[src/rtl/morse_emitter_if.sv]
// Bus between the register-file top level and the Morse key emitter.
interface morse_emitter_if;
  logic        ctrl_start;
  logic [31:0] data_r29;
  logic        morse_out;
  logic        busy;
  logic        done;
  logic [31:0] status_out;

  modport master (
    output ctrl_start, data_r29,
    input  morse_out, busy, done, status_out
  );

  modport slave (
    input  ctrl_start, data_r29,
    output morse_out, busy, done, status_out
  );
endinterface

[src/rtl/morse_emitter.sv]
// Morse key emitter: serialises the symbol word held in r29 into a timed
// on/off key signal and reports overruns through status_out.
// Optional feature macro: MORSE_QUEUE_EN (one-entry holding register for a
// start that arrives while a symbol is still being emitted).
module morse_emitter #(
  parameter int unsigned UNIT_CYCLES = 1000,
  parameter int unsigned CNT_W       = 24
) (
  input  logic            clock,
  input  logic            ctrl_reset,
  morse_emitter_if.slave  bus
);

  localparam int unsigned LEN_W = 3;
  localparam int unsigned PAT_W = 6;
  localparam int unsigned MAX_L = 6;

  localparam logic [CNT_W-1:0] LIM_1U = CNT_W'(UNIT_CYCLES - 1);
  localparam logic [CNT_W-1:0] LIM_3U = CNT_W'(3 * UNIT_CYCLES - 1);
  localparam logic [CNT_W-1:0] LIM_7U = CNT_W'(7 * UNIT_CYCLES - 1);

  typedef enum logic [2:0] {
    S_IDLE,
    S_ON,
    S_GAP,
    S_CHAR_GAP,
    S_WORD_GAP
  } state_e;

  state_e             state_q, state_d;
  logic [CNT_W-1:0]   cnt_q, cnt_d;
  logic [LEN_W-1:0]   k_q, k_d;
  logic [LEN_W-1:0]   len_q, len_d;
  logic [PAT_W-1:0]   pat_q, pat_d;
  logic               morse_q, morse_d;
  logic               busy_q, busy_d;
  logic               done_q, done_d;
  logic               ovr_q, ovr_d;

`ifdef MORSE_QUEUE_EN
  logic               qv_q, qv_d;
  logic [LEN_W-1:0]   qlen_q, qlen_d;
  logic [PAT_W-1:0]   qpat_q, qpat_d;
`endif

  logic [LEN_W-1:0]   in_len;
  logic [PAT_W-1:0]   in_pat;
  logic               launch;
  logic [LEN_W-1:0]   l_len;
  logic [PAT_W-1:0]   l_pat;
  logic [CNT_W-1:0]   on_lim;
  logic [LEN_W-1:0]   k_next;
  logic               unused_data;

  // Bits above the symbol field carry nothing for this block.
  assign unused_data = ^bus.data_r29[31:9];

  // Length field clipped to the six elements the pattern can hold.
  assign in_len = (bus.data_r29[2:0] > LEN_W'(MAX_L)) ? LEN_W'(MAX_L) : bus.data_r29[2:0];
  assign in_pat = bus.data_r29[8:3];
  assign on_lim = pat_q[k_q] ? LIM_3U : LIM_1U;
  assign k_next = LEN_W'(k_q + LEN_W'(1));

  // Next-state, counter, symbol latch and output decode.
  always_comb begin
    state_d = state_q;
    cnt_d   = cnt_q + CNT_W'(1);
    k_d     = k_q;
    len_d   = len_q;
    pat_d   = pat_q;
    done_d  = 1'b0;
    ovr_d   = 1'b0;
    launch  = 1'b0;
    l_len   = in_len;
    l_pat   = in_pat;
`ifdef MORSE_QUEUE_EN
    qv_d    = qv_q;
    qlen_d  = qlen_q;
    qpat_d  = qpat_q;
`endif

    case (state_q)
      S_IDLE: begin
        cnt_d = '0;
`ifdef MORSE_QUEUE_EN
        if (qv_q) begin
          launch = 1'b1;
          l_len  = qlen_q;
          l_pat  = qpat_q;
          qv_d   = 1'b0;
        end else if (bus.ctrl_start) begin
          launch = 1'b1;
        end
`else
        if (bus.ctrl_start) begin
          launch = 1'b1;
        end
`endif
      end
      S_ON: begin
        if (cnt_q == on_lim) begin
          cnt_d   = '0;
          state_d = (k_next < len_q) ? S_GAP : S_CHAR_GAP;
        end
      end
      S_GAP: begin
        if (cnt_q == LIM_1U) begin
          cnt_d   = '0;
          k_d     = k_next;
          state_d = S_ON;
        end
      end
      S_CHAR_GAP: begin
        if (cnt_q == LIM_3U) begin
          cnt_d   = '0;
          state_d = S_IDLE;
          done_d  = 1'b1;
        end
      end
      S_WORD_GAP: begin
        if (cnt_q == LIM_7U) begin
          cnt_d   = '0;
          state_d = S_IDLE;
          done_d  = 1'b1;
        end
      end
      default: begin
        cnt_d   = '0;
        state_d = S_IDLE;
      end
    endcase

    if (launch) begin
      len_d   = l_len;
      pat_d   = l_pat;
      k_d     = '0;
      cnt_d   = '0;
      state_d = (l_len != '0) ? S_ON : S_WORD_GAP;
    end

    // A start seen while busy is either parked in the holding slot or reported.
    if (bus.ctrl_start && busy_q) begin
`ifdef MORSE_QUEUE_EN
      if (!qv_q || (state_q == S_IDLE)) begin
        qv_d   = 1'b1;
        qlen_d = in_len;
        qpat_d = in_pat;
      end else begin
        ovr_d = 1'b1;
      end
`else
      ovr_d = 1'b1;
`endif
    end

    morse_d = (state_d == S_ON);
`ifdef MORSE_QUEUE_EN
    busy_d  = (state_d != S_IDLE) || qv_d;
`else
    busy_d  = (state_d != S_IDLE);
`endif
  end

  // State and output registers.
  always_ff @(posedge clock or posedge ctrl_reset) begin
    if (ctrl_reset) begin
      state_q <= S_IDLE;
      cnt_q   <= '0;
      k_q     <= '0;
      len_q   <= '0;
      pat_q   <= '0;
      morse_q <= 1'b0;
      busy_q  <= 1'b0;
      done_q  <= 1'b0;
      ovr_q   <= 1'b0;
    end else begin
      state_q <= state_d;
      cnt_q   <= cnt_d;
      k_q     <= k_d;
      len_q   <= len_d;
      pat_q   <= pat_d;
      morse_q <= morse_d;
      busy_q  <= busy_d;
      done_q  <= done_d;
      ovr_q   <= ovr_d;
    end
  end

`ifdef MORSE_QUEUE_EN
  // Holding register for one pending symbol.
  always_ff @(posedge clock or posedge ctrl_reset) begin
    if (ctrl_reset) begin
      qv_q   <= 1'b0;
      qlen_q <= '0;
      qpat_q <= '0;
    end else begin
      qv_q   <= qv_d;
      qlen_q <= qlen_d;
      qpat_q <= qpat_d;
    end
  end
`endif

  assign bus.morse_out  = morse_q;
  assign bus.busy       = busy_q;
  assign bus.done       = done_q;
  assign bus.status_out = {31'd0, ovr_q};

endmodule

[src/flat_wrapper.sv]
// flat-port wrapper written by rule: the top's interface ports become plain ports
module morse_emitter_flat 
#(
  parameter int unsigned UNIT_CYCLES = 1000,
  parameter int unsigned CNT_W       = 24
)
  (clock, ctrl_reset, bus_ctrl_start, bus_data_r29, bus_morse_out, bus_busy, bus_done, bus_status_out);
  morse_emitter_if bus_i ();
  input  logic clock;
  input  logic ctrl_reset;
  input wire logic [$bits(bus_i.ctrl_start)-1:0] bus_ctrl_start;
  input wire logic [$bits(bus_i.data_r29)-1:0] bus_data_r29;
  output wire logic [$bits(bus_i.morse_out)-1:0] bus_morse_out;
  output wire logic [$bits(bus_i.busy)-1:0] bus_busy;
  output wire logic [$bits(bus_i.done)-1:0] bus_done;
  output wire logic [$bits(bus_i.status_out)-1:0] bus_status_out;
  assign bus_i.ctrl_start = bus_ctrl_start;
  assign bus_i.data_r29 = bus_data_r29;
  assign bus_morse_out = bus_i.morse_out;
  assign bus_busy = bus_i.busy;
  assign bus_done = bus_i.done;
  assign bus_status_out = bus_i.status_out;
  morse_emitter #(.UNIT_CYCLES(UNIT_CYCLES), .CNT_W(CNT_W)) u_core (.clock(clock), .ctrl_reset(ctrl_reset), .bus(bus_i));
endmodule
[config.mk]
export PLATFORM = ihp-sg13g2
export DESIGN_NAME = morse_emitter_flat
export DESIGN_NICKNAME = d
export VERILOG_FILES = /design/src/rtl/morse_emitter_if.sv /design/src/rtl/morse_emitter.sv /design/src/flat_wrapper.sv
export SDC_FILE = /design/constraint.sdc
export NUM_CORES = 1
export LEC_CHECK = 0
export ABC_AREA = 0
export BUFFER_PORTS_ARGS = -buffer_cell sg13g2_buf_2
export CAP_MARGIN = 20
export CORE_MARGIN = 20
export CORE_UTILIZATION = 55
export CTS_CLUSTER_DIAMETER = 100
export CTS_CLUSTER_SIZE = 6
export DETAILED_ROUTE_END_ITERATION = 6
export GPL_TIMING_DRIVEN = 0
export PLACE_DENSITY = 0.95
export REMOVE_ABC_BUFFERS = 1
export SYNTH_ARGS = -nofsm -noshare
export SYNTH_HDL_FRONTEND = slang
export SYNTH_SLANG_ARGS = --single-unit
[constraint.sdc]
create_clock -name clock -period 4 [get_ports clock]
set_clock_uncertainty 0.15 [all_clocks]
set_input_delay 0.4 -clock clock [delete_from_list [all_inputs] [get_ports clock]]
set_output_delay 0.4 -clock clock [all_outputs]
set_load 0.01 [all_outputs]
* Word level (Yosys, flattened, before mapping)
Cells that the tools add are included.
Cells by class: add/subtract/negate cells 2, eq/ne operators 9, magnitude comparators 3, mux-type cells 27, reductions and logical operators 7
Operators by type and width (number):
- $mux W24 | 5
- $pmux W24 S4 | 1
- $mux W3 | 10
- $add A24 B1 Y24 const B | 1
- $eq A24 B10 Y1 const B | 1
- $eq A24 B12 Y1 const B | 1
- $eq A24 B13 Y1 const B | 1
- $eq A24 B24 Y1 | 1
- $pmux W3 S5 | 1
- $mux W12 | 1
- $mux W1 | 7
- $eq A3 B1 Y1 const B | 2
- $eq A3 B2 Y1 const B | 2
- $reduce_bool A3 Y1 | 2
- $lt A3 B4 Y1 const B | 1
- $reduce_bool A2 Y1 | 2
- $add A3 B1 Y3 const B | 1
- $bmux W1 S3 | 1
- $eq A3 B3 Y1 const B | 1
- $gt A3 B3 Y1 const B | 1
- $logic_not A3 Y1 | 1
- $lt A3 B3 Y1 | 1
- $pmux W1 S2 | 1
- $reduce_and A2 Y1 | 1
- $logic_and A1 B1 Y1 | 1
Storage, ports and cells: output and inout port bits 35, register bits 43, logic and storage cells 57, bits of input ports 35

* Longest topological paths before layout
Gate-level depths: netlist of the first run.
depth in word-level cells 8, mapped depth 7, gate-level depth less buffers 6

* Worst setup path after synthesis of the first run
OpenSTA, ideal clock, no wires.
kind register to register, start point register u_core.cnt_q[3], end point register u_core.cnt_q[22], arrival 1.195 ns, path slack 2.534 ns, path buffers 1, stages on the path, launching flop included 8, clock period less this slack 1.466 ns, library setup time 0.120 ns, path through dfrbpq_1 > nand4_1 > nor4_2 > and4_1 > buf_4 > nand4_1 > xor2_1 > nor2_2
On the way: word-level cells in the longest chain between the ends 4, elaborated cells on any way between the ends 11
RTL lines:
- start: declaration | RTL line morse_emitter.sv:31 | logic [CNT_W-1:0] cnt_q, cnt_d;
- start signal: assignment | RTL line morse_emitter.sv:178 | cnt_q <= cnt_d;
- $add A24 B1 Y24, or another cell as far along | RTL line morse_emitter.sv:67 | cnt_d = cnt_q + CNT_W'(1);
- $mux W24, on equally long branches
- $pmux W24 S4 * | RTL line morse_emitter.sv:82 | case (state_q)
- $mux W24 * | RTL line morse_emitter.sv:133 | if (launch) begin
- named net u_core.cnt_d[22] | RTL line morse_emitter.sv:31
Mark *: on every way through the listed nets, which the timed path passes. The rest lies on a longest branch. A chain may end at the register's enable or synchronous reset.

* Worst setup path in the final report of the first run
start point register u_core.cnt_q[0], end point register u_core.cnt_q[22]
The elaborated chain is that of the path after synthesis.

==> results of run 1 <==
[final cells by class]
cell class                 count  area [µm²]  share of cell area, %
sequential                    43        2110                   44.6
multi-input combinational    185        1970                   41.8
tie                           31         225                   4.77
timing repair buffer          25         209                   4.42
clock buffer                   9         131                   2.77
inverter                       9        49.0                   1.04
clock inverter                 5        27.2                  0.576
[logic make-up (layout without fill, tap and decap cells)]
group / Yosys count / in the layout
and+or+nand+nor: 129 / 129
buffers and inverters: 47 / 48
DFF: 43 / 43
xor gates and xnor gates: 27 / 27
AOI/OAI and AO/OA: 17 / 17
muxes: 12 / 12
other: 1 / 31
[cell usage after synthesis (2+ instances only)]
library cell,count,area (µm²)
nand2b_1,3,27.2
xnor2_1,10,145
nand2_1,21,152
dfrbpq_1,43,2110
buf_1,37,269
or2_1,5,45.4
and3_1,2,25.4
and4_1,5,72.6
xor2_1,17,247
or3_1,4,50.8
a21oi_1,4,36.3
nand3_1,8,72.6
nand3b_1,4,50.8
and2_1,10,90.7
nor2b_1,9,81.6
nand4_1,8,87.1
nor2_1,34,247
inv_1,9,49.0
a22oi_1,2,21.7
nor3_1,6,54.4
nor4_1,4,43.5
a21o_1,2,25.4
mux2_1,12,218
o21ai_1,8,72.6
or4_1,3,43.5
[layer usage]
metal   vias to the layer above  wire length [µm]
Metal2                      818              4060
Metal5                        -                 0
Metal1                      956                 -
Metal3                       22              3070
Metal4                        0               115
[flip-flops by register name (all words and copies together) (netlist names)]
name and cells:
u_core.bus.done 1, u_core.k_q 3, u_core.state_q 3, u_core.bus.morse_out 1, u_core.ovr_q 1, u_core.len_q 3
u_core.cnt_q 24, u_core.pat_q 6, u_core.bus.busy 1
[stage by stage]
| step | area [µm²] | power [W] | worst slack, ps |
|---|---|---|---|
| 6_report | 4720 | 0.000770 | 2200 |
| 5_1_grt | 4720 | 0.000792 | 2100 |
| 4_1_cts | 4720 | 0.000774 | 2220 |
| 3_5_place_dp | 4560 | 0.000597 | 2230 |
| 3_3_place_gp | 4490 | 0.000595 | 2200 |
| 2_1_floorplan | 4350 | 0.000590 | 2490 |
[worst max-delay path, delay by kind of cell, from the launching register on]
family	cells	cell delay [ps]
simple gates	5	1160
xor+xnor	1	140
flops	1	240
[power by group]
group	total, W	switching (W)	internal, W
clock	0.000179	0.0000929	0.0000863
combinational	0.0000193	0.0000149	0.00000436
sequential	0.000572	0.000000104	0.000571
[layout by cell type, fill, tap and decap left out, types with 5 or more instances in the layout]
cell type | netlist | final
nor3_1 | 6 | 6
and2_1 | 10 | 10
dfrbpq_1 | 43 | 43
o21ai_1 | 8 | 8
inv_1 | 9 | 14
buf_4 | 1 | 9
nor2b_1 | 9 | 9
xnor2_1 | 10 | 10
nor2_1 | 34 | 34
nand2_1 | 21 | 21
nand3_1 | 8 | 8
or2_1 | 5 | 5
tielo | 1 | 31
mux2_1 | 12 | 12
buf_1 | 37 | 10
buf_2 | 0 | 15
xor2_1 | 17 | 17
nand4_1 | 8 | 8
and4_1 | 5 | 5
[path summary, 6_finish.rpt]
| check | endpoint | from | slack [ps] |
|---|---|---|---|
| max | u_core.cnt_q[22] | u_core.cnt_q[0] | 2200 |
| min | u_core.ovr_q | u_core.bus.busy | 140 |
| max reg2reg | u_core.cnt_q[22] | u_core.cnt_q[0] | 2200 |
| min reg2reg | u_core.ovr_q | u_core.bus.busy | 140 |
| max in group asynchronous | u_core.cnt_q[1] | ctrl_reset | 2900 |
| min in group asynchronous | u_core.k_q[1] | ctrl_reset | 470 |
==> results.md, run 1 <==
- Outcome: finished, final reports clean
- Period utilisation layout: 45.0%
- Pins over their fanout limit: 0
- Worst Max-Slew Pin Slew: 324 ps
- Max H-tree Level: 3
- Crit path cell chain: nand4_1 > nor4_2 > and4_1 > nand4_1 > xor2_1 > nor2_2
- Layout area overhead: 6.81%
- Hold Path Cell Cnt: 1
- TritonRoute pass-1 iters: 4
- Final Util: 60.8%
- XOR/XNOR Fraction of Synth Area: 8.87%
- WL per Instance: 23.6 µm
- CTS root buf: buf_4
- Wirelength, routed: 7250 µm
- Critical path type: flop to flop
- Metal2 usage in global routing: 16.8%
- CTS tree: done
- Initial antenna violation count: 0
- Peak VDD IR: 2.03 mV
- WHS: 139 ps
- Max-slew violation count: 0
- Initial Util: between 50% and 60%
- Vias: 1,796
- Die height: 130 µm
- Unrepaired setup endpoints after global routing: false
- Vias in the first global route: 1,875
- Setup violators final: 0
- Fin nets: around 340
- WP data required: 3960 ps
- Syn Area/Cell: 16.0 µm²
- CP arrival: 1760 ps
- Cells after Synth: 276
- Crit start category: flop
- Cell with the most instances on the worst path: nand4_1
- Final Hold Fails: 0
- Critical path peak fanout: 7
- Num CTS Buffers: 9
- Row cnt: 23
- Clk Latency, worst-skew pair: around 230 ps
- Setup bufs post-CTS: 0
- Critical Path Max Stage Delay: 340 ps
- # Taps: 0
- Share of post-route cells with drive strength above 1: roughly 8.8%
- # IOs: 70
- Leakage power: around 210 nW
- First-pass GRT wire length: between 10,000 and 15,000 µm
- GRT busiest layer: Metal2
- Clock Pin Slew Worst Setup and Hold Paths: 50 ps
- Via density: 5.85
- Unique cell type count in the Yosys netlist: 31
- Largest family of logic cells by synthesized area: simple AND/OR/NAND/NOR gates
- Core area: approximately 0.0078 mm²
- Overall Global Routing Usage: 6.23%
- CTS-repair resized insts: 0
- FF+latch count, synth: 43
- Compound-gate portion of the synthesized area: 3.86%
- Placer congestion estimate: 0.523
- Grt ovf: 0
- Starting DRT DRC Count: 117
- Die Wd: 130 µm
- DRC: 0
- Max transition margin: roughly 87%
- Final std cells w/o fill: 307
- Top_reg_cell synth: dfrbpq_1
- Post-DP HPWL: 5870 µm
- Antenna Diode Count: 0
- Max Fclk: 555 MHz
- Cell Area, Synth: 0.00442 mm²
- CP max stage cell: and4_1
- Pwr dens: 163 mW/mm²
- Hold_buf cts: 0
- Fillers: 418
- Metal3 usage: 9.18%
- Largest net degree at the start of global routing: 9
- Post-synthesis sequential area ratio: 47.7%
- CTS sink cnt: 43
- Yosys warnings: 1
- Metal4 Usage GRT: 0%
- Dpl cells: 293
- Synthesized-area fraction occupied by and/or/nand/nor cells: 27.0%
- Mux share of post-synthesis cell area: around 4.9%
- Max_cap viols: 0
- Crit. End Element: flop
- Die ar.: 0.0168 mm²
- Fin crit period: 1800 ps
- Antenna Violating Nets Remaining: 0
- # port buffers: 15
- R2r worst-path depth: 6
- Hold crit path type: flop to flop
- Fin Setup TNS: 0 ps
- CTS Buffer Depth: 2
(Power assumes the default switching activity.)
==> run 2: changes to the inputs <==
- CORE_UTILIZATION: 55 -> 54
- PLACE_DENSITY: 0.95 -> 0.94
- clock period: 4 -> 1.8 ns (I/O delays scaled with it)
==> run 2 against run 1 <==
Utilization increased by 1.9 points. First-iteration DRC count down 26%. Global-route usage grew 0.31 points. Clock power grew 120%. Clock-buffer cell count unchanged. Maximum frequency up 7.4%. Combinational power increased to 3.0 times the previous value. Critical endpoint is now u_core.cnt_q[23]. Largest power group unchanged.
==> results.md, run 2 (synthesis gave the netlist of run 1 again) <==
- Outcome: finished, final reports clean (unchanged)
- First-pass GRT wire length: 12,500 µm (was 11,800 µm)
- Cell with the most instances on the worst path: nand4_1 (unchanged)
- Largest net degree at the start of global routing: 9 (unchanged)
- Post-DP HPWL: 5770 µm (was 5870 µm)
- Max-slew violation count: 0 (unchanged)
- Vias: 1,862 (was 1,796)
- CTS sink cnt: 43 (unchanged)
- Layout area overhead: 11.3% (was 6.81%)
- # Taps: 0 (unchanged)
- Part of the power in registers: 73.7% (was 74.2%)
- Comb pwr share: 3.4% (was 2.5%)
- CTS tree: done (unchanged)
- Fin nets: 354 (was 339)
- HP Start: u_core.bus.busy (unchanged)
- Clk Latency, worst-skew pair: 230 ps (about the same)
- Dpl cells: 294 (was 293)
- Setup crit start: u_core.cnt_q[0] (unchanged)
- Switching share of power: 13.9% (was 14.0%)
- DRC: 0 (unchanged)
- R2r worst-path depth: 6 (unchanged)
- Via density: 5.78 (was 5.85)
- Critical path type: flop to flop (unchanged)
- Commonest cells after routing, fill and taps aside: dfrbpq_1 (43), nor2_1 (34), tielo (31) (unchanged)
- Multi-input gate area: 0.00197 mm² (unchanged)
- Num CTS Buffers: 9 (unchanged)
- Row cnt: 23 (unchanged)
- Critical path peak fanout: 7 (unchanged)
- Initial antenna violation count: 0 (unchanged)
- Hold crit path type: flop to flop (unchanged)
- Largest registers: u_core.cnt_q (24), u_core.pat_q (6) (unchanged)
- Post-place setup slack: 57.1 ps (was 2230 ps)
- # port buffers: 15 (unchanged)
- Die Wd: 130 µm (about the same)
- # IOs: 70 (unchanged)
- Leakage power: 211 nW (was 207 nW)
- Clock Pin Slew Worst Setup and Hold Paths: 40 ps (was 50 ps)
- Fillers: 372 (was 418)
- Max_cap viols: 0 (unchanged)
- Antenna Diode Count: 0 (unchanged)
- Crit start category: flop (unchanged)
- CTS-repair resized insts: 0 (unchanged)
- CTS Buffer Depth: 2 (unchanged)
- Metal4 routed WL: 254 µm (was 115 µm)
- Antenna Violating Nets Remaining: 0 (unchanged)
- Clk network pwr share: 22.9% (was 23.3%)
- Most common cell after layout, fill and taps aside: dfrbpq_1 (unchanged)
- Metal3 WL post-DR: 3030 µm (was 3070 µm)
- Hold Path Cell Cnt: 1 (unchanged)
- Wl on Metal2: 4490 µm (was 4060 µm)
- CP arrival: 1630 ps (was 1760 ps)
- WP data required: 1760 ps (was 3960 ps)
- Starting DRT DRC Count: 87 (was 117)
- Die ar.: 0.0170 mm² (was 0.0168 mm²)
- Period utilisation layout: 93.2% (was 45.0%)
- Die height: 130 µm (about the same)
- Psw: 0.000239 W (was 0.000108 W)
- Final std cells w/o fill: 322 (was 307)
- Core area: 0.00785 mm² (was 0.00776 mm²)
- FF-to-FF Start: u_core.cnt_q[0] (unchanged)
- CP max stage cell: and4_1 (unchanged)
- Most flops, register: u_core.cnt_q (unchanged)
- Final WS setup: 123 ps (was 2200 ps)
- Grt ovf: 0 (unchanged)
- Crit path cell chain: nand4_1 > nor4_2 > and4_1 > nand4_1 > xor2_1 > nor2_1 (was nand4_1 > nor4_2 > and4_1 > nand4_1 > xor2_1 > nor2_2)
- Max transition margin: 89.9% (was 87.1%)
- Wirelength, routed: 7780 µm (was 7250 µm)
- Max Fclk: 596 MHz (was 555 MHz)
- Vias in the first global route: 1,936 (was 1,875)
- Setup violators final: 0 (unchanged)
- Peak VDD IR: 2.99 mV (was 2.03 mV)
- Pins over their fanout limit: 0 (unchanged)
- Overall Global Routing Usage: 6.55% (was 6.23%)
- Placer congestion estimate: 0.525 (was 0.523)
- Initial Util: 56.3% (was 56.9%)
- Unrepaired setup endpoints after global routing: false (unchanged)
- Crit. End Element: flop (unchanged)
- Max H-tree Level: 3 (unchanged)
- Fin Setup TNS: 0 ps (unchanged)
- CTS root buf: buf_4 (unchanged)
- TritonRoute pass-1 iters: 4 (unchanged)
- Critical Path Max Stage Delay: 310 ps (was 340 ps)
- Fin crit period: 1680 ps (was 1800 ps)
- Final Hold Fails: 0 (unchanged)
- Worst Max-Slew Pin Slew: 254 ps (was 324 ps)
- Max reg flops: 24 (unchanged)
- WL per Instance: 24.1 µm (was 23.6 µm)
- Pint: 0.00148 W (was 0.000662 W)
- Share of post-route cells with drive strength above 1: 8.39% (was 8.79%)
- Pwr dens: 350 mW/mm² (was 163 mW/mm²)
- Register area: 0.00211 mm² (unchanged)
run 2: path summary, 6_finish.rpt:
check	slack (ps)	endpoint
max in group asynchronous	980	u_core.bus.morse_out
worst max-delay path	120	u_core.cnt_q[23]
min in group asynchronous	210	u_core.cnt_q[13]
worst min-delay path	150	u_core.ovr_q
worst max register to register	120	u_core.cnt_q[23]
worst min register to register	150	u_core.ovr_q
run 2: layout make-up:
type / count / area share [%]
sequential: 43 / 42.8
multi-input combinational: 185 / 40.1
timing repair buffer: 40 / 8.30
tie: 31 / 4.57
clock buffer: 9 / 2.65
inverter: 9 / 0.996
clock inverter: 5 / 0.553
run 2: per-stage QoR:
stage | utilization, % | area (µm²) | hold WS (ps) | total power, W
global route | 62.7 | 4920 | 173 | 0.00177
finish | 62.7 | 4920 | 146 | 0.00172
floorplan | - | 4350 | 117 | 0.00131
CTS | 62.1 | 4880 | 1.88 | 0.00173
detailed placement | 58.3 | 4570 | 133 | 0.00133
global placement | 57.2 | 4490 | 120 | 0.00132
run 2: power by group through the flow:
stage	Combinational, W	Sequential [W]	Clock [W]
floorplan	0.0000229	0.00129	0
global placement	0.0000351	0.00129	0
detailed placement	0.0000400	0.00129	0
CTS	0.0000521	0.00127	0.000405
global route	0.0000654	0.00127	0.000438
finish	0.0000579	0.00127	0.000394
run 2: critical path: cells and delay by family (launching register included):
family	cells	cell delay, ps
flip-flops	1	230
XOR/XNOR	1	130
AND/OR/NAND/NOR	5	1050
run 2: timing repair:
action	4_1_cts	5_1_grt
hold buffers	9	1
setup buffers	0	4
setup endpoints to repair	0	10
hold endpoints to repair	9	1
run 2: routing by layer:
metal	vias up	part of all wire (%)	global-route usage (%)
Metal3	44	39	8.93
Metal2	830	58	18.5
Metal5	-	0	0
Metal4	0	3.3	0
Metal1	988	-	-
